Note: the PDK is modified. The flow below ran on ASAP7 with modified .lib files, in which the cells' delays, pin capacitances and power were randomly rescaled. The results are therefore not those of the original ASAP7. The other PDK files (.lef, .gds, wire RC) are unchanged.

<file path="src/rtl/coin_dispenser.sv">
// Greedy coin payout controller for a 1-yuan / 5-jiao hopper pair with refillable inventories.
// Optional macro DISP_TIMEOUT_EN adds a hopper-ack timeout that aborts the payout with err.
module coin_dispenser #(
    parameter int unsigned INV_W   = 6,
    parameter int unsigned INIT_10 = 20,
    parameter int unsigned INIT_05 = 20,
    parameter int unsigned ACK_TMO = 15
) (
    input  logic             clk,
    input  logic             rstn,
    input  logic             req,
    input  logic [3:0]       amount,
    input  logic             refill,
    input  logic [INV_W-1:0] refill_10,
    input  logic [INV_W-1:0] refill_05,
    input  logic             hop_ack,
    output logic             disp_10,
    output logic             disp_05,
    output logic             busy,
    output logic             done,
    output logic             err,
    output logic [INV_W-1:0] inv10,
    output logic [INV_W-1:0] inv05
);

    localparam int unsigned CMP_W = INV_W + 4;

    typedef enum logic [2:0] {
        IDLE   = 3'd0,
        CHECK  = 3'd1,
        FIRE10 = 3'd2,
        WAIT10 = 3'd3,
        FIRE05 = 3'd4,
        WAIT05 = 3'd5,
        FIN    = 3'd6,
        FAIL   = 3'd7
    } state_t;

    state_t           state_q;
    state_t           state_d;
    logic [3:0]       amt_q;
    logic [2:0]       rem10_q;
    logic [3:0]       rem05_q;
    logic [CMP_W-1:0] half_w_c;
    logic [CMP_W-1:0] inv10_w_c;
    logic [CMP_W-1:0] n10_w_c;
    logic [2:0]       n10_c;
    logic [3:0]       n05_c;
    logic             short05_c;
    logic [INV_W:0]   sum10_c;
    logic [INV_W:0]   sum05_c;
    logic             tmo_hit_c;

    // Greedy split: as many 1-yuan coins as inventory allows, remainder in 5-jiao coins.
    assign half_w_c  = CMP_W'(amt_q[3:1]);
    assign inv10_w_c = CMP_W'(inv10);
    assign n10_w_c   = (half_w_c <= inv10_w_c) ? half_w_c : inv10_w_c;
    assign n10_c     = 3'(n10_w_c);
    assign n05_c     = amt_q - {n10_c, 1'b0};
    assign short05_c = CMP_W'(n05_c) > CMP_W'(inv05);

    assign sum10_c = (INV_W+1)'(inv10) + (INV_W+1)'(refill_10);
    assign sum05_c = (INV_W+1)'(inv05) + (INV_W+1)'(refill_05);

`ifdef DISP_TIMEOUT_EN
    localparam int unsigned TMO_W = $clog2(ACK_TMO + 1);

    // Counts cycles since the eject command; reloaded on every FIRE.
    logic [TMO_W-1:0] tmo_q;

    always_ff @(posedge clk or negedge rstn) begin
        if (!rstn) begin
            tmo_q <= '0;
        end else if (state_q == FIRE10 || state_q == FIRE05) begin
            tmo_q <= TMO_W'(1);
        end else if (state_q == WAIT10 || state_q == WAIT05) begin
            tmo_q <= tmo_q + TMO_W'(1);
        end else begin
            tmo_q <= '0;
        end
    end

    assign tmo_hit_c = (tmo_q >= TMO_W'(ACK_TMO - 1));
`else
    assign tmo_hit_c = 1'b0;
`endif

    // Next-state logic.
    always_comb begin
        state_d = state_q;
        case (state_q)
            IDLE: begin
                if (req) state_d = CHECK;
            end
            CHECK: begin
                if (amt_q == 4'd0)      state_d = FIN;
                else if (short05_c)     state_d = FAIL;
                else if (n10_c != 3'd0) state_d = FIRE10;
                else                    state_d = FIRE05;
            end
            FIRE10: state_d = WAIT10;
            WAIT10: begin
                if (hop_ack) begin
                    if (rem10_q != 3'd1)      state_d = FIRE10;
                    else if (rem05_q != 4'd0) state_d = FIRE05;
                    else                      state_d = FIN;
                end else if (tmo_hit_c) begin
                    state_d = FAIL;
                end
            end
            FIRE05: state_d = WAIT05;
            WAIT05: begin
                if (hop_ack) begin
                    if (rem05_q != 4'd1) state_d = FIRE05;
                    else                 state_d = FIN;
                end else if (tmo_hit_c) begin
                    state_d = FAIL;
                end
            end
            FIN:     state_d = IDLE;
            FAIL:    state_d = IDLE;
            default: state_d = IDLE;
        endcase
    end

    // State, registered outputs and datapath.
    always_ff @(posedge clk or negedge rstn) begin
        if (!rstn) begin
            state_q <= IDLE;
            disp_10 <= 1'b0;
            disp_05 <= 1'b0;
            busy    <= 1'b0;
            done    <= 1'b0;
            err     <= 1'b0;
            inv10   <= INV_W'(INIT_10);
            inv05   <= INV_W'(INIT_05);
            amt_q   <= '0;
            rem10_q <= '0;
            rem05_q <= '0;
        end else begin
            state_q <= state_d;
            disp_10 <= (state_d == FIRE10);
            disp_05 <= (state_d == FIRE05);
            busy    <= (state_d != IDLE);
            done    <= (state_d == FIN);
            err     <= (state_d == FAIL);
            case (state_q)
                IDLE: begin
                    if (req) begin
                        amt_q <= amount;
                    end else if (refill) begin
                        inv10 <= sum10_c[INV_W] ? '1 : sum10_c[INV_W-1:0];
                        inv05 <= sum05_c[INV_W] ? '1 : sum05_c[INV_W-1:0];
                    end
                end
                CHECK: begin
                    rem10_q <= n10_c;
                    rem05_q <= n05_c;
                end
                WAIT10: begin
                    if (hop_ack) begin
                        inv10   <= inv10 - INV_W'(1);
                        rem10_q <= rem10_q - 3'd1;
                    end
                end
                WAIT05: begin
                    if (hop_ack) begin
                        inv05   <= inv05 - INV_W'(1);
                        rem05_q <= rem05_q - 4'd1;
                    end
                end
                default: ;
            endcase
        end
    end

endmodule
</file>
<file path="config.mk">
export PLATFORM = asap7
export DESIGN_NAME = coin_dispenser
export DESIGN_NICKNAME = d
export VERILOG_FILES = /design/src/rtl/coin_dispenser.sv
export SDC_FILE = /design/constraint.sdc
export NUM_CORES = 1
export LEC_CHECK = 0
export BUFFER_PORTS_ARGS = -buffer_cell BUFx2_ASAP7_75t_R
export CAP_MARGIN = 0
export CORE_MARGIN = 1.2
export CORE_UTILIZATION = 59
export CORNER = TC
export CTS_CLUSTER_DIAMETER = 10
export DETAILED_ROUTE_END_ITERATION = 12
export HOLD_SLACK_MARGIN = 15.0
export PLACE_DENSITY_LB_ADDON = 0.15
export SLEW_MARGIN = 20
export SYNTH_ARGS = -nofsm -noshare
export SYNTH_HDL_FRONTEND = slang
export SYNTH_SLANG_ARGS = --single-unit
export TC_NLDM_LIB_FILES = /design/modified/asap7sc7p5t_AO_RVT_TT_nldm_211120.lib /design/modified/asap7sc7p5t_INVBUF_RVT_TT_nldm_220122.lib /design/modified/asap7sc7p5t_OA_RVT_TT_nldm_211120.lib /design/modified/asap7sc7p5t_SIMPLE_RVT_TT_nldm_211120.lib /design/modified/asap7sc7p5t_SEQ_RVT_TT_nldm_220123.lib
</file>
<file path="constraint.sdc">
# times in ps, capacitances in fF
create_clock -name clk -period 505 [get_ports clk]
set_clock_uncertainty 20 [all_clocks]
set_input_delay 50.5 -clock clk [delete_from_list [all_inputs] [get_ports clk]]
set_output_delay 50.5 -clock clk [all_outputs]
set_load 10 [all_outputs]
</file>
<file path="asap7_excerpts/config.mk">
# Excerpt of asap7/config.mk
# The design's config.mk overrides what is set with ?=.
export DONT_USE_CELLS          = *x1p*_ASAP7* *xp*_ASAP7*
export DONT_USE_CELLS          += SDF* ICG*
export IO_PLACER_H             ?= M4
export IO_PLACER_V             ?= M5
export MIN_ROUTING_LAYER       ?= M2
export MIN_CLK_ROUTING_LAYER   ?= M4
export MAX_ROUTING_LAYER       ?= M7
</file>
<file path="asap7_excerpts/tech.lef">
# Excerpt of asap7/lef/asap7_tech_1x_201209.lef
LAYER M2
  TYPE ROUTING ;
  DIRECTION HORIZONTAL ;
  WIDTH 0.018 ;
  PITCH 0.045 0.036 ;
END M2
LAYER M3
  TYPE ROUTING ;
  DIRECTION VERTICAL ;
  PITCH 0.036 ;
  WIDTH 0.018 ;
END M3
LAYER M4
  TYPE ROUTING ;
  DIRECTION HORIZONTAL ;
  PITCH 0.048 ;
  WIDTH 0.024 ;
END M4
LAYER M5
  TYPE ROUTING ;
  DIRECTION VERTICAL ;
  PITCH 0.048 ;
  WIDTH 0.024 ;
END M5
LAYER M6
  TYPE ROUTING ;
  DIRECTION HORIZONTAL ;
  PITCH 0.064 ;
  WIDTH 0.032 ;
END M6
LAYER M7
  TYPE ROUTING ;
  DIRECTION VERTICAL ;
  PITCH 0.064 ;
  WIDTH 0.032 ;
  TYPE ROUTING ;
  DIRECTION VERTICAL ;
END M7
# Excerpt of asap7/lef/asap7sc7p5t_28_R_1x_220121a.lef
SITE asap7sc7p5t
  CLASS CORE ;
  SIZE 0.054 BY 0.270 ;
END asap7sc7p5t
</file>
<file path="asap7_excerpts/setRC.tcl">
# Excerpt of asap7/setRC.tcl
# Resistance in kohm and capacitance in fF, per um of wire. Final timing uses extracted values instead.
set_layer_rc -layer M2 -resistance 4.62311E-02 -capacitance 1.84542E-01
set_layer_rc -layer M3 -resistance 3.63251E-02 -capacitance 1.53955E-01
set_layer_rc -layer M4 -resistance 2.03083E-02 -capacitance 1.89434E-01
set_layer_rc -layer M5 -resistance 1.93005E-02 -capacitance 1.71593E-01
set_layer_rc -layer M6 -resistance 1.18619E-02 -capacitance 1.76146E-01
set_layer_rc -layer M7 -resistance 1.25311E-02 -capacitance 1.47030E-01
set_wire_rc -signal -resistance 3.23151E-02 -capacitance 1.73323E-01
set_wire_rc -clock -resistance 5.13971E-02 -capacitance 1.44549E-01
</file>
<file path="asap7_excerpts/modified/cells.lib">
/* Modified .lib (not the original ASAP7 values) */
/* An excerpt, not the whole library; the values are the modified ones that the flow read. It holds,
   for a selection of cell families, the type with the most total area after synthesis of run 1.
   Some cells of the worst setup path after layout of run 1 are included. Delay tables are given for
   some arcs of that path, cut to the rows and columns near its slews and loads. Where several
   tables fit an arc's edges, the slowest sets its delay; tables that set no delay on this path are
   left out. Further tables are examples, with their first few index points only. All files have the
   units and conditions of the first. Everything else is left out. */
/* /design/modified/asap7sc7p5t_AO_RVT_TT_nldm_211120.lib (modified) */
library (asap7sc7p5t_AO_RVT_TT_nldm_211120) {
  delay_model : table_lookup;
  capacitive_load_unit (1,ff);
  leakage_power_unit : "1pW";
  time_unit : "1ps";
  voltage_unit : "1V";
  nom_voltage : 0.7;
  lu_table_template (delay_template_7x7_x1) {
    variable_1 : input_net_transition;
    variable_2 : total_output_net_capacitance;
  }
  power_lut_template (power_template_7x7_x1) {
    variable_1 : input_transition_time;
    variable_2 : total_output_net_capacitance;
  }
  cell (AO21x1_ASAP7_75t_R) {
    area : 0.08748;
    leakage_power () {
      value : 246.306;
    }
    pin (Y) {
      direction : output;
      function : "(A1 * A2) + (B)";
      max_capacitance : 46.08;
      internal_power () {
        related_pin : "B";
        when : "(!A1 * !A2)";
        rise_power (power_template_7x7_x1) {
          index_1 ("5, 10, 20");
          index_2 ("0.72, 1.44, 2.88");
          values ( \
            "0.111179, 0.115639, 0.11929", \
            "0.106603, 0.110811, 0.114596", \
            "0.10212, 0.105666, 0.110442" \
          );
        }
      }
    }
    pin (A1) {
      direction : input;
      capacitance : 0.567145;
    }
    pin (A2) {
      direction : input;
      capacitance : 0.58142;
    }
    pin (B) {
      direction : input;
      capacitance : 0.582152;
    }
  }
  cell (AOI22x1_ASAP7_75t_R) {
    area : 0.1458;
    pin (Y) {
      direction : output;
      function : "(!A1 * !B1) + (!A1 * !B2) + (!A2 * !B1) + (!A2 * !B2)";
      max_capacitance : 46.08;
      timing () {
        related_pin : "A2";
        timing_sense : negative_unate;
        timing_type : combinational;
        when : "(A1 * !B1 * B2)";
        cell_rise (delay_template_7x7_x1) {
          index_1 ("10, 20, 40");
          index_2 ("0.72, 1.44");
          values ( \
            "13.6147, 16.7507", \
            "16.909, 20.0323", \
            "21.8062, 25.9763" \
          );
        }
      }
    }
    pin (A1) {
      direction : input;
      capacitance : 1.09268;
    }
    pin (A2) {
      direction : input;
      capacitance : 1.22958;
    }
    pin (B1) {
      direction : input;
      capacitance : 0.997004;
    }
    pin (B2) {
      direction : input;
      capacitance : 1.14378;
    }
  }
}
/* /design/modified/asap7sc7p5t_INVBUF_RVT_TT_nldm_220122.lib (modified) */
library (asap7sc7p5t_INVBUF_RVT_TT_nldm_211120) {
  lu_table_template (delay_template_7x7_x1) {
    variable_1 : input_net_transition;
    variable_2 : total_output_net_capacitance;
  }
  power_lut_template (power_template_7x7_x1) {
    variable_1 : input_transition_time;
    variable_2 : total_output_net_capacitance;
  }
  cell (BUFx2_ASAP7_75t_R) {
    area : 0.0729;
    leakage_power () {
      value : 214.189;
    }
    pin (Y) {
      direction : output;
      function : "A";
      max_capacitance : 92.16;
      timing () {
        related_pin : "A";
        timing_sense : positive_unate;
        timing_type : combinational;
        cell_rise (delay_template_7x7_x1) {
          index_1 ("5, 10, 20");
          index_2 ("1.44, 2.88");
          values ( \
            "15.2538, 18.2403", \
            "16.855, 19.7787", \
            "19.7649, 22.7083" \
          );
        }
      }
    }
    pin (A) {
      direction : input;
      capacitance : 0.416738;
    }
  }
  cell (INVx1_ASAP7_75t_R) {
    area : 0.04374;
    leakage_power () {
      value : 107.945;
    }
    pin (Y) {
      direction : output;
      function : "!A";
      max_capacitance : 46.08;
      timing () {
        related_pin : "A";
        timing_sense : negative_unate;
        timing_type : combinational;
        cell_fall (delay_template_7x7_x1) {
          index_1 ("20, 40, 80, 160");
          index_2 ("1.44, 2.88");
          values ( \
            "10.1645, 13.9853", \
            "13.5452, 18.6832", \
            "18.0256, 25.2294", \
            "23.7416, 33.7178" \
          );
        }
      }
      internal_power () {
        related_pin : "A";
        rise_power (power_template_7x7_x1) {
          index_1 ("5, 10, 20");
          index_2 ("0.72, 1.44");
          values ( \
            "0.155617, 0.159689", \
            "0.148783, 0.152625", \
            "0.146387, 0.148815" \
          );
        }
      }
    }
    pin (A) {
      direction : input;
      capacitance : 0.533138;
    }
  }
}
/* /design/modified/asap7sc7p5t_OA_RVT_TT_nldm_211120.lib (modified) */
library (asap7sc7p5t_OA_RVT_TT_nldm_211120) {
  lu_table_template (delay_template_7x7_x1) {
    variable_1 : input_net_transition;
    variable_2 : total_output_net_capacitance;
  }
  cell (OAI21x1_ASAP7_75t_R) {
    area : 0.11664;
    leakage_power () {
      value : 176.507;
    }
    pin (Y) {
      direction : output;
      function : "(!A1 * !A2) + (!B)";
      max_capacitance : 46.08;
      timing () {
        related_pin : "A1";
        timing_sense : negative_unate;
        timing_type : combinational;
        cell_rise (delay_template_7x7_x1) {
          index_1 ("5, 10");
          index_2 ("0.72, 1.44");
          values ( \
            "6.30228, 8.04065", \
            "7.22765, 8.98347" \
          );
        }
      }
    }
    pin (A1) {
      direction : input;
      capacitance : 0.901044;
    }
    pin (A2) {
      direction : input;
      capacitance : 0.771523;
    }
    pin (B) {
      direction : input;
      capacitance : 1.01306;
    }
  }
}
/* /design/modified/asap7sc7p5t_SIMPLE_RVT_TT_nldm_211120.lib (modified) */
library (asap7sc7p5t_SIMPLE_RVT_TT_nldm_211120) {
  lu_table_template (delay_template_7x7_x1) {
    variable_1 : input_net_transition;
    variable_2 : total_output_net_capacitance;
  }
  cell (AND3x1_ASAP7_75t_R) {
    area : 0.08748;
    leakage_power () {
      value : 121.92;
    }
    pin (Y) {
      direction : output;
      function : "(A * B * C)";
      max_capacitance : 46.08;
      timing () {
        related_pin : "A";
        timing_sense : positive_unate;
        timing_type : combinational;
        cell_rise (delay_template_7x7_x1) {
          index_1 ("5, 10");
          index_2 ("0.72, 1.44, 2.88");
          values ( \
            "25.4077, 29.7953, 37.2989", \
            "26.9108, 31.3533, 38.7707" \
          );
        }
      }
    }
    pin (A) {
      direction : input;
      capacitance : 0.631038;
    }
    pin (B) {
      direction : input;
      capacitance : 0.591726;
    }
    pin (C) {
      direction : input;
      capacitance : 0.59095;
    }
  }
  cell (FAx1_ASAP7_75t_R) {
    area : 0.20412;
    leakage_power () {
      value : 290.699;
    }
    pin (CON) {
      direction : output;
      function : "(!A * !B) + (!A * !CI) + (!B * !CI)";
      max_capacitance : 46.08;
      timing () {
        related_pin : "CI";
        timing_sense : negative_unate;
        timing_type : combinational;
        when : "(A * !B)";
        cell_fall (delay_template_7x7_x1) {
          index_1 ("40, 80");
          index_2 ("1.44, 2.88");
          values ( \
            "31.7564, 40.8353", \
            "41.4608, 53.5574" \
          );
        }
      }
    }
    pin (SN) {
      direction : output;
      function : "(A * B * !CI) + (A * !B * CI) + (!A * B * CI) + (!A * !B * !CI)";
      max_capacitance : 46.08;
    }
    pin (A) {
      direction : input;
      capacitance : 1.95485;
    }
    pin (B) {
      direction : input;
      capacitance : 2.13648;
    }
    pin (CI) {
      direction : input;
      capacitance : 1.59907;
    }
  }
  cell (NAND2x1_ASAP7_75t_R) {
    area : 0.08748;
    leakage_power () {
      value : 177.909;
    }
    pin (Y) {
      direction : output;
      function : "(!A) + (!B)";
      max_capacitance : 46.08;
      timing () {
        related_pin : "B";
        timing_sense : negative_unate;
        timing_type : combinational;
        cell_fall (delay_template_7x7_x1) {
          index_1 ("10, 20, 40");
          index_2 ("1.44, 2.88");
          values ( \
            "10.48, 14.7028", \
            "13.371, 18.1006", \
            "17.2372, 23.6304" \
          );
        }
      }
    }
    pin (A) {
      direction : input;
      capacitance : 0.782245;
    }
    pin (B) {
      direction : input;
      capacitance : 0.782361;
    }
  }
  cell (NOR2x1_ASAP7_75t_R) {
    area : 0.08748;
    leakage_power () {
      value : 196.13;
    }
    pin (Y) {
      direction : output;
      function : "(!A * !B)";
      max_capacitance : 46.08;
      timing () {
        related_pin : "B";
        timing_sense : negative_unate;
        timing_type : combinational;
        cell_fall (delay_template_7x7_x1) {
          index_1 ("5, 10, 20, 40");
          index_2 ("2.88, 5.76");
          values ( \
            "11.9118, 19.5022", \
            "13.3203, 20.8807", \
            "16.0923, 23.7322", \
            "21.2255, 29.479" \
          );
        }
      }
    }
    pin (A) {
      direction : input;
      capacitance : 0.941278;
    }
    pin (B) {
      direction : input;
      capacitance : 0.956149;
    }
  }
  cell (OR3x1_ASAP7_75t_R) {
    area : 0.08748;
    leakage_power () {
      value : 149.168;
    }
    pin (Y) {
      direction : output;
      function : "(A) + (B) + (C)";
      max_capacitance : 46.08;
      timing () {
        related_pin : "A";
        timing_sense : positive_unate;
        timing_type : combinational;
        cell_rise (delay_template_7x7_x1) {
          index_1 ("5, 10");
          index_2 ("0.72, 1.44");
          values ( \
            "10.7768, 13.2556", \
            "12.1341, 14.6083" \
          );
        }
      }
    }
    pin (A) {
      direction : input;
      capacitance : 0.443632;
    }
    pin (B) {
      direction : input;
      capacitance : 0.414797;
    }
    pin (C) {
      direction : input;
      capacitance : 0.415011;
    }
  }
  cell (TIEHIx1_ASAP7_75t_R) {
    area : 0.04374;
    leakage_power () {
      value : 0.964516;
    }
    pin (H) {
      direction : output;
      function : "1";
    }
  }
  cell (XOR2x2_ASAP7_75t_R) {
    area : 0.16038;
    leakage_power () {
      value : 440.303;
    }
    pin (Y) {
      direction : output;
      function : "(A * !B) + (!A * B)";
      max_capacitance : 92.16;
      timing () {
        related_pin : "A";
        timing_sense : positive_unate;
        timing_type : combinational;
        when : "!B";
        cell_rise (delay_template_7x7_x1) {
          index_1 ("5, 10, 20");
          index_2 ("1.44, 2.88");
          values ( \
            "17.9179, 20.9567", \
            "18.8562, 21.893", \
            "20.5961, 23.6186" \
          );
        }
      }
    }
    pin (A) {
      direction : input;
      capacitance : 0.90242;
    }
    pin (B) {
      direction : input;
      capacitance : 0.95259;
    }
  }
}
/* /design/modified/asap7sc7p5t_SEQ_RVT_TT_nldm_220123.lib (modified) */
library (asap7sc7p5t_SEQ_RVT_TT_nldm_220123) {
  lu_table_template (delay_template_7x7) {
    variable_1 : input_net_transition;
    variable_2 : total_output_net_capacitance;
  }
  power_lut_template (passive_power_template_7x1) {
    variable_1 : input_transition_time;
  }
  cell (DFFASRHQNx1_ASAP7_75t_R) {
    area : 0.37908;
    leakage_power () {
      value : 522.285;
    }
    pin (QN) {
      direction : output;
      function : "IQN";
      max_capacitance : 46.08;
      timing () {
        related_pin : "CLK";
        timing_sense : non_unate;
        timing_type : rising_edge;
        cell_fall (delay_template_7x7) {
          index_1 ("10, 20, 40");
          index_2 ("5.76, 11.52, 23.04");
          values ( \
            "58.4859, 73.8357, 101.365", \
            "60.8738, 76.2249, 103.754", \
            "64.9007, 80.2627, 107.771" \
          );
        }
      }
    }
    pin (CLK) {
      direction : input;
      capacitance : 0.374948;
      internal_power () {
        when : "(!D * !RESETN * !SETN * !QN)";
        rise_power (passive_power_template_7x1) {
          index_1 ("5, 10, 20");
          values ( \
            "0.440573, 0.435778, 0.427726" \
          );
        }
      }
    }
    pin (D) {
      direction : input;
      capacitance : 0.45496;
    }
    pin (RESETN) {
      direction : input;
      capacitance : 0.59923;
    }
    pin (SETN) {
      direction : input;
      capacitance : 0.874355;
    }
    ff (IQN,IQNN) {
      clear : "!SETN";
      clocked_on : "CLK";
      next_state : "!D";
      preset : "!RESETN";
    }
  }
}
</file>
Results with the modified .lib:
# After elaboration in Yosys (flattened, before gate mapping)
# Cells that the tools add are included.
[totals]
register_bits = 31
out_inout_bits = 17
input_bits = 21
[op_classes]
muxes = 25
eq_ne = 17
n_reduce_logical = 15
order_cmp = 2
n_addsub = 7
[op_table]
columns = ["operator", "n"]
rows = [
  ["6-bit two-way mux", 8],
  ["3-bit two-way mux", 9],
  ["6-bit case mux with 2 select lines", 2],
  ["3-bit == test (second input constant)", 7],
  ["3-bit case mux with 7 select lines", 1],
  ["6-bit by 6-bit adder with 7-bit output", 2],
  ["6-bit by 1-bit subtractor with 6-bit output (second input constant)", 2],
  ["3-bit by 2-bit == test with 1-bit output (second input constant)", 3],
  ["2-bit inequality test (second input constant)", 4],
  ["4-bit case mux with 2 select lines", 1],
  ["4-bit AND reduction", 2],
  ["2-bit nonzero test", 4],
  ["4-bit by 6-bit > comparator with 1-bit output", 1],
  ["3-bit by 6-bit <= comparator with 1-bit output", 1],
  ["3-bit case mux with 2 select lines", 1],
  ["2-bit AND reduction", 3],
  ["3-bit nonzero test", 2],
  ["4-bit logical NOT", 1],
  ["2-bit two-way mux", 2],
  ["4-bit two-way mux", 1],
  ["4-bit by 1-bit inequality test with 1-bit output (second input constant)", 1],
  ["4-bit nonzero test", 1],
  ["4-bit by 1-bit subtractor with 4-bit output (second input constant)", 1],
  ["4-bit subtractor", 1],
  ["other kinds (5)", 5],
]

# Longest topological paths before layout
# Gate-level depths: netlist of run 1.
[logic_depth]
depth_word = 8
ltp_mapped = 14

# Worst setup path before layout of run 1
# No wires, ideal clock.
[synth_path]
path_type = "reg-to-reg"
from = "reg inv05[0]"
to = "reg inv05[4]"
required_time_ps = 465.3
setup_time_ps = 19.7
setup_slack_ps = 95.5
path_stages_with_launch = 13
synth_period_minus_slack_ps = 409.5
arrival_ps = 369.8
cell_sequence = "DFFASRHQNx1 > INVx1 > NAND2x1 > FAx1 > INVx1 > FAx1 > FAx1 > FAx1 > MAJx2 > OR2x2 > INVx1 > AO32x1 > AOI22x1"
[synth_via]
elab_chain_len = 5
elab_cells_between_ends = 7
cone_classes = "add/sub (2); mux (5)"
[synth_rtl]
columns = ["item", "line_no", "source"]
rows = [
  ["start, declared", "23", "output logic [INV_W-1:0] inv05"],
  ["start signal, assigned", "136", "inv05 <= INV_W'(INIT_05);"],
  ["start signal, assigned", "153", "inv05 <= sum05_c[INV_W] ? '1 : sum05_c[INV_W-1:0];"],
  ["start signal, assigned", "168", "inv05 <= inv05 - INV_W'(1);"],
  ["6-bit by 6-bit adder with 7-bit output", "63", "assign sum05_c = (INV_W+1)'(inv05) + (INV_W+1)'(refill_05);"],
  ["6-bit two-way mux", "153", ""],
  ["6-bit two-way mux", "151", "end else if (refill) begin"],
  ["6-bit two-way mux", "149", "if (req) begin"],
  ["6-bit case mux with 2 select lines *", "147", "case (state_q)"],
]
# Mark *: on every way between the ends. The rest lies on a longest branch, timed or not. The select of a mux whose other input is x is not followed.
# A chain may end at the register's enable or synchronous reset.

# Final worst setup path of run 1
[layout_path]
from = "reg inv10[0]"
to = "reg inv10[3]"
[layout_via]
elab_chain_len = 5
elab_cells_between_ends = 7
cone_classes = "add/sub (2); mux (5)"
[layout_rtl]
columns = ["item", "line_no", "source"]
rows = [
  ["start, declared", "22", "output logic [INV_W-1:0] inv10,"],
  ["start signal, assigned", "135", "inv10 <= INV_W'(INIT_10);"],
  ["start signal, assigned", "152", "inv10 <= sum10_c[INV_W] ? '1 : sum10_c[INV_W-1:0];"],
  ["start signal, assigned", "162", "inv10 <= inv10 - INV_W'(1);"],
  ["6-bit by 6-bit adder with 7-bit output", "62", "assign sum10_c = (INV_W+1)'(inv10) + (INV_W+1)'(refill_10);"],
  ["6-bit two-way mux", "152", ""],
  ["6-bit two-way mux", "151", ""],
  ["6-bit two-way mux", "149", ""],
  ["6-bit case mux with 2 select lines *", "147", ""],
]
# Marks and branches as above.

# Cells and area after synthesis of run 1, for the excerpt's cell types
[synth_cells_by_type]
columns = ["lib_cell", "n", "total_area_um2"]
rows = [
  ["DFFASRHQNx1", 31, 11.751],
  ["AO21x1", 34, 2.974],
  ["INVx1", 45, 1.968],
  ["FAx1", 9, 1.837],
  ["AND3x1", 19, 1.662],
  ["OAI21x1", 11, 1.283],
  ["NOR2x1", 12, 1.050],
  ["OR3x1", 11, 0.962],
  ["BUFx2", 12, 0.875],
  ["NAND2x1", 10, 0.875],
  ["AOI22x1", 5, 0.729],
  ["XOR2x2", 4, 0.642],
  ["TIEHIx1", 1, 0.044],
  ["other types (26)", 79, 9.739],
  ["all cells", 283, 36.392],
]

# Cell delays on the worst setup path of the routed design of run 1
# Extracted parasitics: loads include the wires, and delays are computed at the effective capacitance, not at the whole load.
[layout_path_start]
path_type = "reg-to-reg"
launch_clock_arrival_ps = 42.1
[layout_path_arcs]
columns = ["lib_cell", "arc", "edge_in_out", "wire_delay_in_ps", "in_slew_ps", "load_cap_fF", "cell_delay_ps", "t_out_ps"]
rows = [
  ["DFFASRHQNx1", "CLK -> QN", "rise -> fall", 0.0, 24.4, 8.92, 69.3, 111.4],
  ["INVx8", "A -> Y", "fall -> rise", 1.6, 58.2, 3.13, 11.2, 124.3],
  ["NAND2x1", "B -> Y", "rise -> fall", 0.3, 12.5, 1.64, 11.8, 136.3],
  ["FAx1", "CI -> CON", "fall -> rise", 0.1, 14.8, 0.60, 22.0, 158.5],
  ["INVx1", "A -> Y", "rise -> fall", 0.0, 44.2, 1.63, 14.7, 173.2],
  ["FAx1", "CI -> CON", "fall -> rise", 0.1, 16.5, 1.72, 32.2, 205.4],
  ["FAx1", "CI -> CON", "rise -> fall", 0.1, 62.4, 1.68, 39.0, 244.5],
  ["FAx1", "CI -> CON", "fall -> rise", 0.1, 46.5, 1.88, 43.8, 288.4],
  ["MAJx2", "B -> Y", "rise -> rise", 0.1, 60.8, 1.61, 42.2, 330.7],
  ["NOR2x1", "B -> Y", "rise -> fall", 0.2, 15.4, 3.28, 15.7, 346.6],
  ["AO32x1", "B1 -> Y", "fall -> fall", 0.2, 33.5, 1.43, 42.6, 389.3],
  ["AOI22x1", "A2 -> Y", "fall -> rise", 0.1, 18.0, 0.61, 15.8, 405.2],
]
[layout_capture]
arrival_ps = 405.3
required_time_ps = 515.9
setup_slack_ps = 110.6

Results with the modified .lib:
==> flow_summary.ini, run 1 <==
[synth]
ys.flop_type = DFFASRHQNx1
synth_cell_types = 39
netlist.area_leader.share_pct = 32.3
yosysTopAreaCell = DFFASRHQNx1
synth-seq-area-share_pct = 32.3
synth.avg_cell_area_um2 = 0.129
ys_async_sr_fraction_pct = 100
netlist_instances = 283
ys_seq_elements = 31
yosys_warnings = 1
synth_area_leaders = DFFASRHQNx1, AO21x1, INVx1
netlist_area_um2 = 36.4

[drt]
drt_first_iter_violations = 47
drcViolationCount = 0
viasPerCell = 6.52
antenna_left = 0
wl_um = 630
first_pass_iters = 4
dr_total_vias = 2587
avgRoutedWirePerCell_um = 1.59

[final_layout]
ff_latch_area_um2 = 11.8
fin_cells = 397
antenna_cells = 0
final_common_cell = BUFx2
drive_gt1_share_pct = 28.4
layout_common_cells = BUFx2, INVx1, AO21x1
multi_input_area_um2 = 19.4
fin_nets = 370
syn_to_final_growth_pct = 10.5
nFillCells = 360

[die]
core_um2 = 58.8
dieArea_um2 = 105
die_x_um = 10.3
io_pins = 38
die_h_um = 10.3
start_util_pct = 61.9
rows = 28

[clock_network]
cts_resized = 0
cts_tree = built
postCtsSetupBuffers = 0
clk_pin_slew_ps = 24
clkLatencyLatePin_ps = 42
cts_hold_buf = 5
numCtsBuffers = 5
cts.sinks = 31
ctsLongestPathBuffers = 2
root_buffer = BUFx2
cts_max_level = 2

[placed_design]
place_hpwl_um = 491
io_buffers = 37
dp_cells = 384
place_congestion = 0.573

[critical_path]
crit_family = adder cells
r2r-start = inv10[0]
worstSetupEndpointType = flop
critPathLaunchType = flop
startpoint = inv10[0]
slowest_stage = DFFASRHQNx1
cp.arrival_ps = 405
crit_chain = INVx8 -> NAND2x1 -> FAx1 -> INVx1 -> FAx1 -> FAx1 -> FAx1 -> MAJx2 -> NOR2x1 -> AO32x1 -> AOI22x1
crit_required_ps = 516
cp_num_buf_inv = 2
ff2ff_setup_slack_ps = 111
path_class = flop to flop
path_depth = 11
reg2regPathDepth = 11
crit_path_end = inv10[3]
r2r-end = inv10[3]
crit_top_cell = FAx1
crit_fanout = 8
max_stage_delay_ps = 69

[sta]
finalCritPeriodShare_pct = 78.1
layout_min_cycle_time_ps = 394
fin_setup_tns_ps = 0
hold_viol_final = 0
rsz0062_at_grt = false
worst_pin_slew_ps = 107
maxSlewHeadroom_pct = 66.7
slew_viol_final = 0
finalSetupViolations = 0
fmax_ghz = 2.54
hold_ws_ps = 20.4

[global_route]
grt_max_degree = 32
grt_pass1_wl_mm = 1.05
grt_overflow = 0
grt_usage_pct = 7.80
grt_pass1_vias = 2403

[pwr]
p_sw_uw = 274
p_per_area_mw_per_mm2 = 16400
p_leak_nw = 46.5
peakVddDrop_mv = 2.81
total_power_uw = 660
swShare_pct = 41.6
power_frac_comb_pct = 57.6
clock_power_share_pct = 5.3
p_seq_share_pct = 37.1
p_int_uw = 385

[hold_path]
worst_hold_path.num_cells = 3
worstHoldPathType = primary input to flop

[outcome]
status = finished, final reports clean

[job]
cap_violations = 0
[cell usage after synthesis, types with 4 or more instances]
cell type / n
OA21x2: 10
XOR2x2: 4
AO32x1: 5
AND2x2: 9
NAND2x1: 10
AND3x1: 19
OAI21x1: 11
AND4x1: 7
OR3x1: 11
OR2x2: 5
DFFASRHQNx1: 31
BUFx2: 12
FAx1: 9
NOR2x1: 12
AO21x1: 34
AOI22x1: 5
AOI21x1: 6
INVx1: 45
OA211x2: 8
[metal layers]
| metal | GRT usage [%] | vias up | wire length [um] |
|---|---|---|---|
| M7 | 0 | - | 0 |
| M6 | 0 | 0 | 0 |
| M5 | 2.59 | 0 | 23 |
| M4 | 3.01 | 23 | 70 |
| M3 | 15.1 | 149 | 298 |
| M2 | 17.4 | 1408 | 237 |
| M1 | - | 1007 | - |
[per-stage QoR]
step,utilization (%),setup slack [ps],area (um^2)
3_3_place_gp,66.8,117,39.3
6_report,68.4,111,40.2
5_1_grt,68.4,97.2,40.2
4_1_cts,68.4,113,40.2
2_1_floorplan,-,95.5,37.7
3_5_place_dp,66.8,111,39.3
[cells by family (layout without fill, tap and decap cells)]
family | Yosys count | count (layout) | share of synthesized area [%]
AOI/OAI and AO/OA | 86 | 86 | 25.7
and+or+nand+nor | 78 | 78 | 19.7
buffers and inverters | 71 | 99 | 14.2
DFF | 31 | 31 | 32.3
adders and majority gates | 11 | 11 | 5.77
xor gates and xnor gates | 5 | 5 | 2.24
other | 1 | 31 | 0.120
[power groups by stage]
stage          registers (mW)  logic (mW)  clock network (mW)
5_1_grt                 0.248       0.396              0.0384
6_report                0.245       0.380              0.0351
3_5_place_dp            0.248       0.378                   0
2_1_floorplan           0.224       0.394                   0
4_1_cts                 0.244       0.380              0.0356
3_3_place_gp            0.248       0.375                   0
[worst reg2reg max path, stage by stage (launching register included)]
cell and delay (ps):
DFFASRHQNx1 69, INVx8 13, NAND2x1 12, FAx1 22, INVx1 15, FAx1 32
FAx1 39, FAx1 44, MAJx2 42, NOR2x1 16, AO32x1 43, AOI22x1 16
[registers in the layout, summed over array words and instances, names as in the netlist]
signal,count
inv05,6
inv10,6
amt_q,4
rem05_q,4
rem10_q,3
state_q,3
busy,1
disp_05,1
disp_10,1
done,1
err,1
[final cells by class]
type                            instances  share of cell area, %
Tie cell                               31                   3.37
Clock inverter                          3                  0.435
Inverter                               49                   6.06
Tap cell                               56                   4.06
Multi-Input combinational cell        180                   48.3
Timing Repair Buffer                   42                   7.62
Clock buffer                            5                  0.907
Sequential cell                        31                   29.2
[worst min path at each step]
| stage | startpoint | endpoint | slack (ps) |
|---|---|---|---|
| 2_1_floorplan | rstn | inv05[2] | 12 |
| 3_3_place_gp | rem10_q[0] | rem10_q[0] | 25 |
| 3_5_place_dp | rem10_q[0] | rem10_q[0] | 25 |
| 4_1_cts | refill_05[0] | inv05[0] | 18 |
| 5_1_grt | refill_05[0] | inv05[0] | 16 |
| 6_report | refill_05[0] | inv05[0] | 20 |
Note: power is estimated with default switching activity, not from simulation.
==> run 2: changes to the inputs <==
- clock period: 505 -> 380 ps (I/O delays scaled with it)
Results with the modified .lib:
==> flow_summary.ini, run 2 (synthesis results as in run 1) <==
[outcome]
status = finished, final reports clean

[global_route]
grt_max_degree = 28
grt_pass1_vias = 2569
grt_usage_pct = 8.24
grt_overflow = 0
grt_pass1_wl_mm = 1.11

[sta]
finalCritPeriodShare_pct = 98.3
hold_viol_final = 0
rsz0062_at_grt = true
fin_ws_ps = 6.55
maxSlewHeadroom_pct = 67.2
slew_viol_final = 0
worst_pin_slew_ps = 105
fmax_ghz = 2.68
finalSetupViolations = 0
layout_min_cycle_time_ps = 373

[placed_design]
place_congestion = 0.589
dp_cells = 391
post-place-ws_ps = 6.00
place_hpwl_um = 500
io_buffers = 37

[pwr]
p_per_area_mw_per_mm2 = 21700
peakVddDrop_mv = 4.22
p_leak_nw = 49.7
total_power_uw = 909

[job]
cap_violations = 0

[critical_path]
path_depth = 11
path_class = flop to flop
crit_top_cell = FAx1
cp_num_buf_inv = 2
cp.arrival_ps = 385
worstSetupEndpointType = flop
slowest_stage = DFFASRHQNx1
crit_fanout = 5
reg2regPathDepth = 11
crit_chain = INVx8 -> NAND2x2 -> FAx1 -> INVx1 -> FAx1 -> FAx1 -> FAx1 -> MAJx2 -> NOR2x2 -> AO32x1 -> AOI22x1
critPathLaunchType = flop
crit_required_ps = 392
max_stage_delay_ps = 59
crit_family = adder cells

[final_layout]
top_regs = inv05: 6 flops, inv10: 6 flops
fin_nets = 389
antenna_cells = 0
layout_common_cells = BUFx2, INVx1, AO21x1
syn_to_final_growth_pct = 15.0
fin_cells = 416
final_common_cell = BUFx2
drive_gt1_share_pct = 33.1

[drt]
avgRoutedWirePerCell_um = 1.57
viasPerCell = 6.55
dr_total_vias = 2723
drcViolationCount = 0
first_pass_iters = 3
drt_first_iter_violations = 38
antenna_left = 0
wl_um = 654

[die]
dieArea_um2 = 105
die_x_um = 10.3
io_pins = 38
die_h_um = 10.3
start_util_pct = 61.9
rows = 28
core_um2 = 58.8

[hold_path]
worstHoldPathType = primary input to asynchronous set/reset pin

[clock_network]
cts.sinks = 31
ctsLongestPathBuffers = 2
cts_tree = built
clkLatencyLatePin_ps = 43
cts_max_level = 2
numCtsBuffers = 5
clk_pin_slew_ps = 27
root_buffer = BUFx2
-- run 2: cell types whose count changed in the layout (fill, tap and decap cells not counted), sizes merged --
cell  before  now
BUF       47   66
-- run 2: through the flow --
| step | hold slack (ps) | utilization [%] | TNS (ps) | area [um^2] |
|---|---|---|---|---|
| floorplan | -0.934 | - | -4.73 | 37.7 |
| finish | 15.3 | 71.2 | 0 | 41.9 |
| global placement | 25.3 | 67.9 | 0 | 39.9 |
| global route | 17.2 | 71.2 | -30.8 | 41.9 |
| CTS | 16.4 | 70.7 | 0 | 41.6 |
| detailed placement | 25.5 | 67.9 | 0 | 39.9 |
-- run 2: layout make-up --
cell class	count	area [um^2]
clock inverter	3	0.175
inverter	49	2.46
clock buffer	5	0.365
tap	56	1.63
timing repair buffer	61	4.58
sequential	31	11.8
tie	31	1.36
multi-input combinational	180	19.5
fill	349	16.9
-- run 2: final timing paths --
| kind | start | endpoint | slack [ps] |
|---|---|---|---|
| worst max-delay path | inv10[0] | inv10[3] | 7 |
| worst min-delay path | rstn | inv10[4] | 15 |
| worst max register to register | inv10[0] | inv10[3] | 7 |
| worst min register to register | rem10_q[0] | rem10_q[0] | 25 |
| max in group asynchronous | rstn | amt_q[1] | 254 |
| min in group clk | refill_05[2] | inv05[2] | 20 |
-- run 2: repair_timing --
action | 4_1_cts | 5_1_grt
endpoints found under the setup margin | 0 | 5
endpoints found under the hold margin | 38 | 0
hold buffers | 15 | 0
setup buffers | 0 | 2
gates resized for setup | 0 | 2
-- run 2: layer usage --
metal  GRT usage, %  share of wire (%)  routed length [um]  vias to the layer above
M2             18.2                 37                 240                     1498
M7                0                  0                   0                        -
M3             16.6                 49                 321                      159
M6                0                  0                   0                        0
M4             2.97                 11                  70                       21
M5             2.47                3.4                  22                        0
M1                -                  -                   -                     1045
-- run 2: power breakdown --
group / total [mW] / internal, mW / leakage, nW / switching, mW
combinational: 0.547 / 0.266 / 38.9 / 0.280
sequential: 0.315 / 0.251 / 9.93 / 0.0634
clock: 0.0471 / 0.0181 / 0.859 / 0.0290
total: 0.909 / 0.536 / 49.7 / 0.373
-- run 2: worst register-to-register path, stage by stage (launching register included) --
cell and delay (ps):
DFFASRHQNx1 59, INVx8 10, NAND2x2 11, FAx1 22, INVx1 15, FAx1 36
FAx1 39, FAx1 43, MAJx2 40, NOR2x2 12, AO32x1 40, AOI22x1 16
==> run 3: changes to the inputs <==
- CORE_UTILIZATION: 59 -> 60
- clock period: 380 -> 450 ps (I/O delays scaled with it)
Results with the modified .lib:
==> flow_summary.ini, run 3 (synthesis results as in run 1) <==
[critical_path]
critPathLaunchType = flop
crit_top_cell = FAx1
r2r-end = inv10[4]
path_class = flop to flop
reg2regPathDepth = 11
crit_chain = INVx8 -> NAND2x1 -> FAx1 -> INVx1 -> FAx1 -> FAx1 -> FAx1 -> MAJx2 -> NOR2x1 -> AO32x1 -> AOI22x1
worstSetupEndpointType = flop
cp.arrival_ps = 400
crit_family = adder cells
startpoint = inv10[0]
max_stage_delay_ps = 69
ff2ff_setup_slack_ps = 59
path_depth = 11
r2r-start = inv10[0]
cp_num_buf_inv = 2
slowest_stage = DFFASRHQNx1
crit_path_end = inv10[4]
crit_fanout = 8
crit_required_ps = 460

[die]
die_x_um = 10.2
io_pins = 38
die_h_um = 10.2
dieArea_um2 = 104
start_util_pct = 62.3
core_um2 = 58.4
rows = 28

[global_route]
grt_overflow = 0
grt_max_degree = 32
grt_pass1_vias = 2476
grt_pass1_wl_mm = 1.12
grt_usage_pct = 8.31

[clock_network]
clkLatencyLatePin_ps = 43
cts.sinks = 31
cts_resized = 0
clk_pin_slew_ps = 26
numCtsBuffers = 5
cts_max_level = 2
root_buffer = BUFx2
ctsLongestPathBuffers = 2
cts_tree = built

[final_layout]
antenna_cells = 0
fin_cells = 399
fin_nets = 372
top_regs = inv05: 6 flops, inv10: 6 flops
drive_gt1_share_pct = 28.9
final_common_cell = BUFx2
layout_common_cells = BUFx2, INVx1, AO21x1
syn_to_final_growth_pct = 11.1

[pwr]
peakVddDrop_mv = 3.52
clock_power_share_pct = 6.1
p_leak_nw = 46.9
power_frac_comb_pct = 57.1
p_per_area_mw_per_mm2 = 18500
p_sw_uw = 311
p_seq_share_pct = 36.8
swShare_pct = 41.6
p_int_uw = 437
total_power_uw = 748

[sta]
rsz0062_at_grt = false
fmax_ghz = 2.56
hold_viol_final = 0
fin_setup_tns_ps = 0
finalCritPeriodShare_pct = 86.8
worst_pin_slew_ps = 111
layout_min_cycle_time_ps = 391
finalSetupViolations = 0
maxSlewHeadroom_pct = 65.2
slew_viol_final = 0

[hold_path]
worstHoldPathType = primary input to asynchronous set/reset pin

[drt]
wl_um = 668
avgRoutedWirePerCell_um = 1.67
viasPerCell = 6.65
drcViolationCount = 0
first_pass_iters = 4
drt_first_iter_violations = 79
dr_total_vias = 2654
antenna_left = 0

[outcome]
status = finished, final reports clean

[placed_design]
place_congestion = 0.572
place_hpwl_um = 505
io_buffers = 37
dp_cells = 384

[job]
cap_violations = 0
-- run 3: routing by layer --
layer / track usage (%) / routed length [um] / part of all wire, % / vias to the layer above
M1: - / - / - / 1011
M2: 17.8 / 235 / 35 / 1481
M3: 17.4 / 350 / 52 / 139
M4: 2.68 / 63 / 9.4 / 23
M5: 2.50 / 19 / 2.8 / 0
M6: 0 / 0 / 0 / 0
M7: 0 / 0 / 0 / -
-- run 3: cell type report --
cell class / count / area, um^2
Clock buffer: 6 / 0.481
Clock inverter: 2 / 0.131
Fill cell: 348 / 18.0
Inverter: 49 / 2.43
Multi-Input combinational cell: 180 / 19.4
Sequential cell: 31 / 11.8
Tap cell: 56 / 1.63
Tie cell: 31 / 1.36
Timing Repair Buffer: 44 / 3.21
-- run 3: metrics by stage --
stage	hold slack (ps)	setup slack, ps	util (%)	instance area, um^2
after floorplan	6.07	40.5	-	37.7
after global placement	24.9	62.8	67.3	39.3
after detailed placement	26.0	58.8	67.3	39.3
after CTS	15.3	60.5	69.1	40.3
after global routing	16.6	43.8	69.2	40.4
final	17.2	59.3	69.2	40.4
-- run 3: power by group through the flow --
stage	clock [mW]	combinational [mW]	sequential, mW
finish	0.0455	0.427	0.275
global route	0.0484	0.444	0.279
CTS	0.0458	0.427	0.275
detailed placement	0	0.424	0.279
global placement	0	0.422	0.278
floorplan	0	0.442	0.252
-- run 3: what timing repair did --
action | in CTS | in global routing
hold buffers | 6 | 1
hold endpoints to repair | 32 | 1
setup buffers | 0 | 0
-- run 3: worst min-delay path by stage --
stage               start    endpoint  slack, ps  cells after the start
6_report             rstn  rem05_q[3]         17                      2
5_1_grt         amount[2]    amt_q[2]         17                      3
4_1_cts           hop_ack  rem10_q[0]         15                      3
3_5_place_dp   rem10_q[0]  rem10_q[0]         26                      1
3_3_place_gp   rem10_q[0]  rem10_q[0]         25                      1
2_1_floorplan        rstn    inv05[2]          6                      0
-- run 3: worst reg2reg max path: stages (launching register included) --
cell,delay [ps]
DFFASRHQNx1,69
INVx8,12
NAND2x1,12
FAx1,22
INVx1,15
FAx1,32
FAx1,39
FAx1,43
MAJx2,41
NOR2x1,15
AO32x1,43
AOI22x1,17
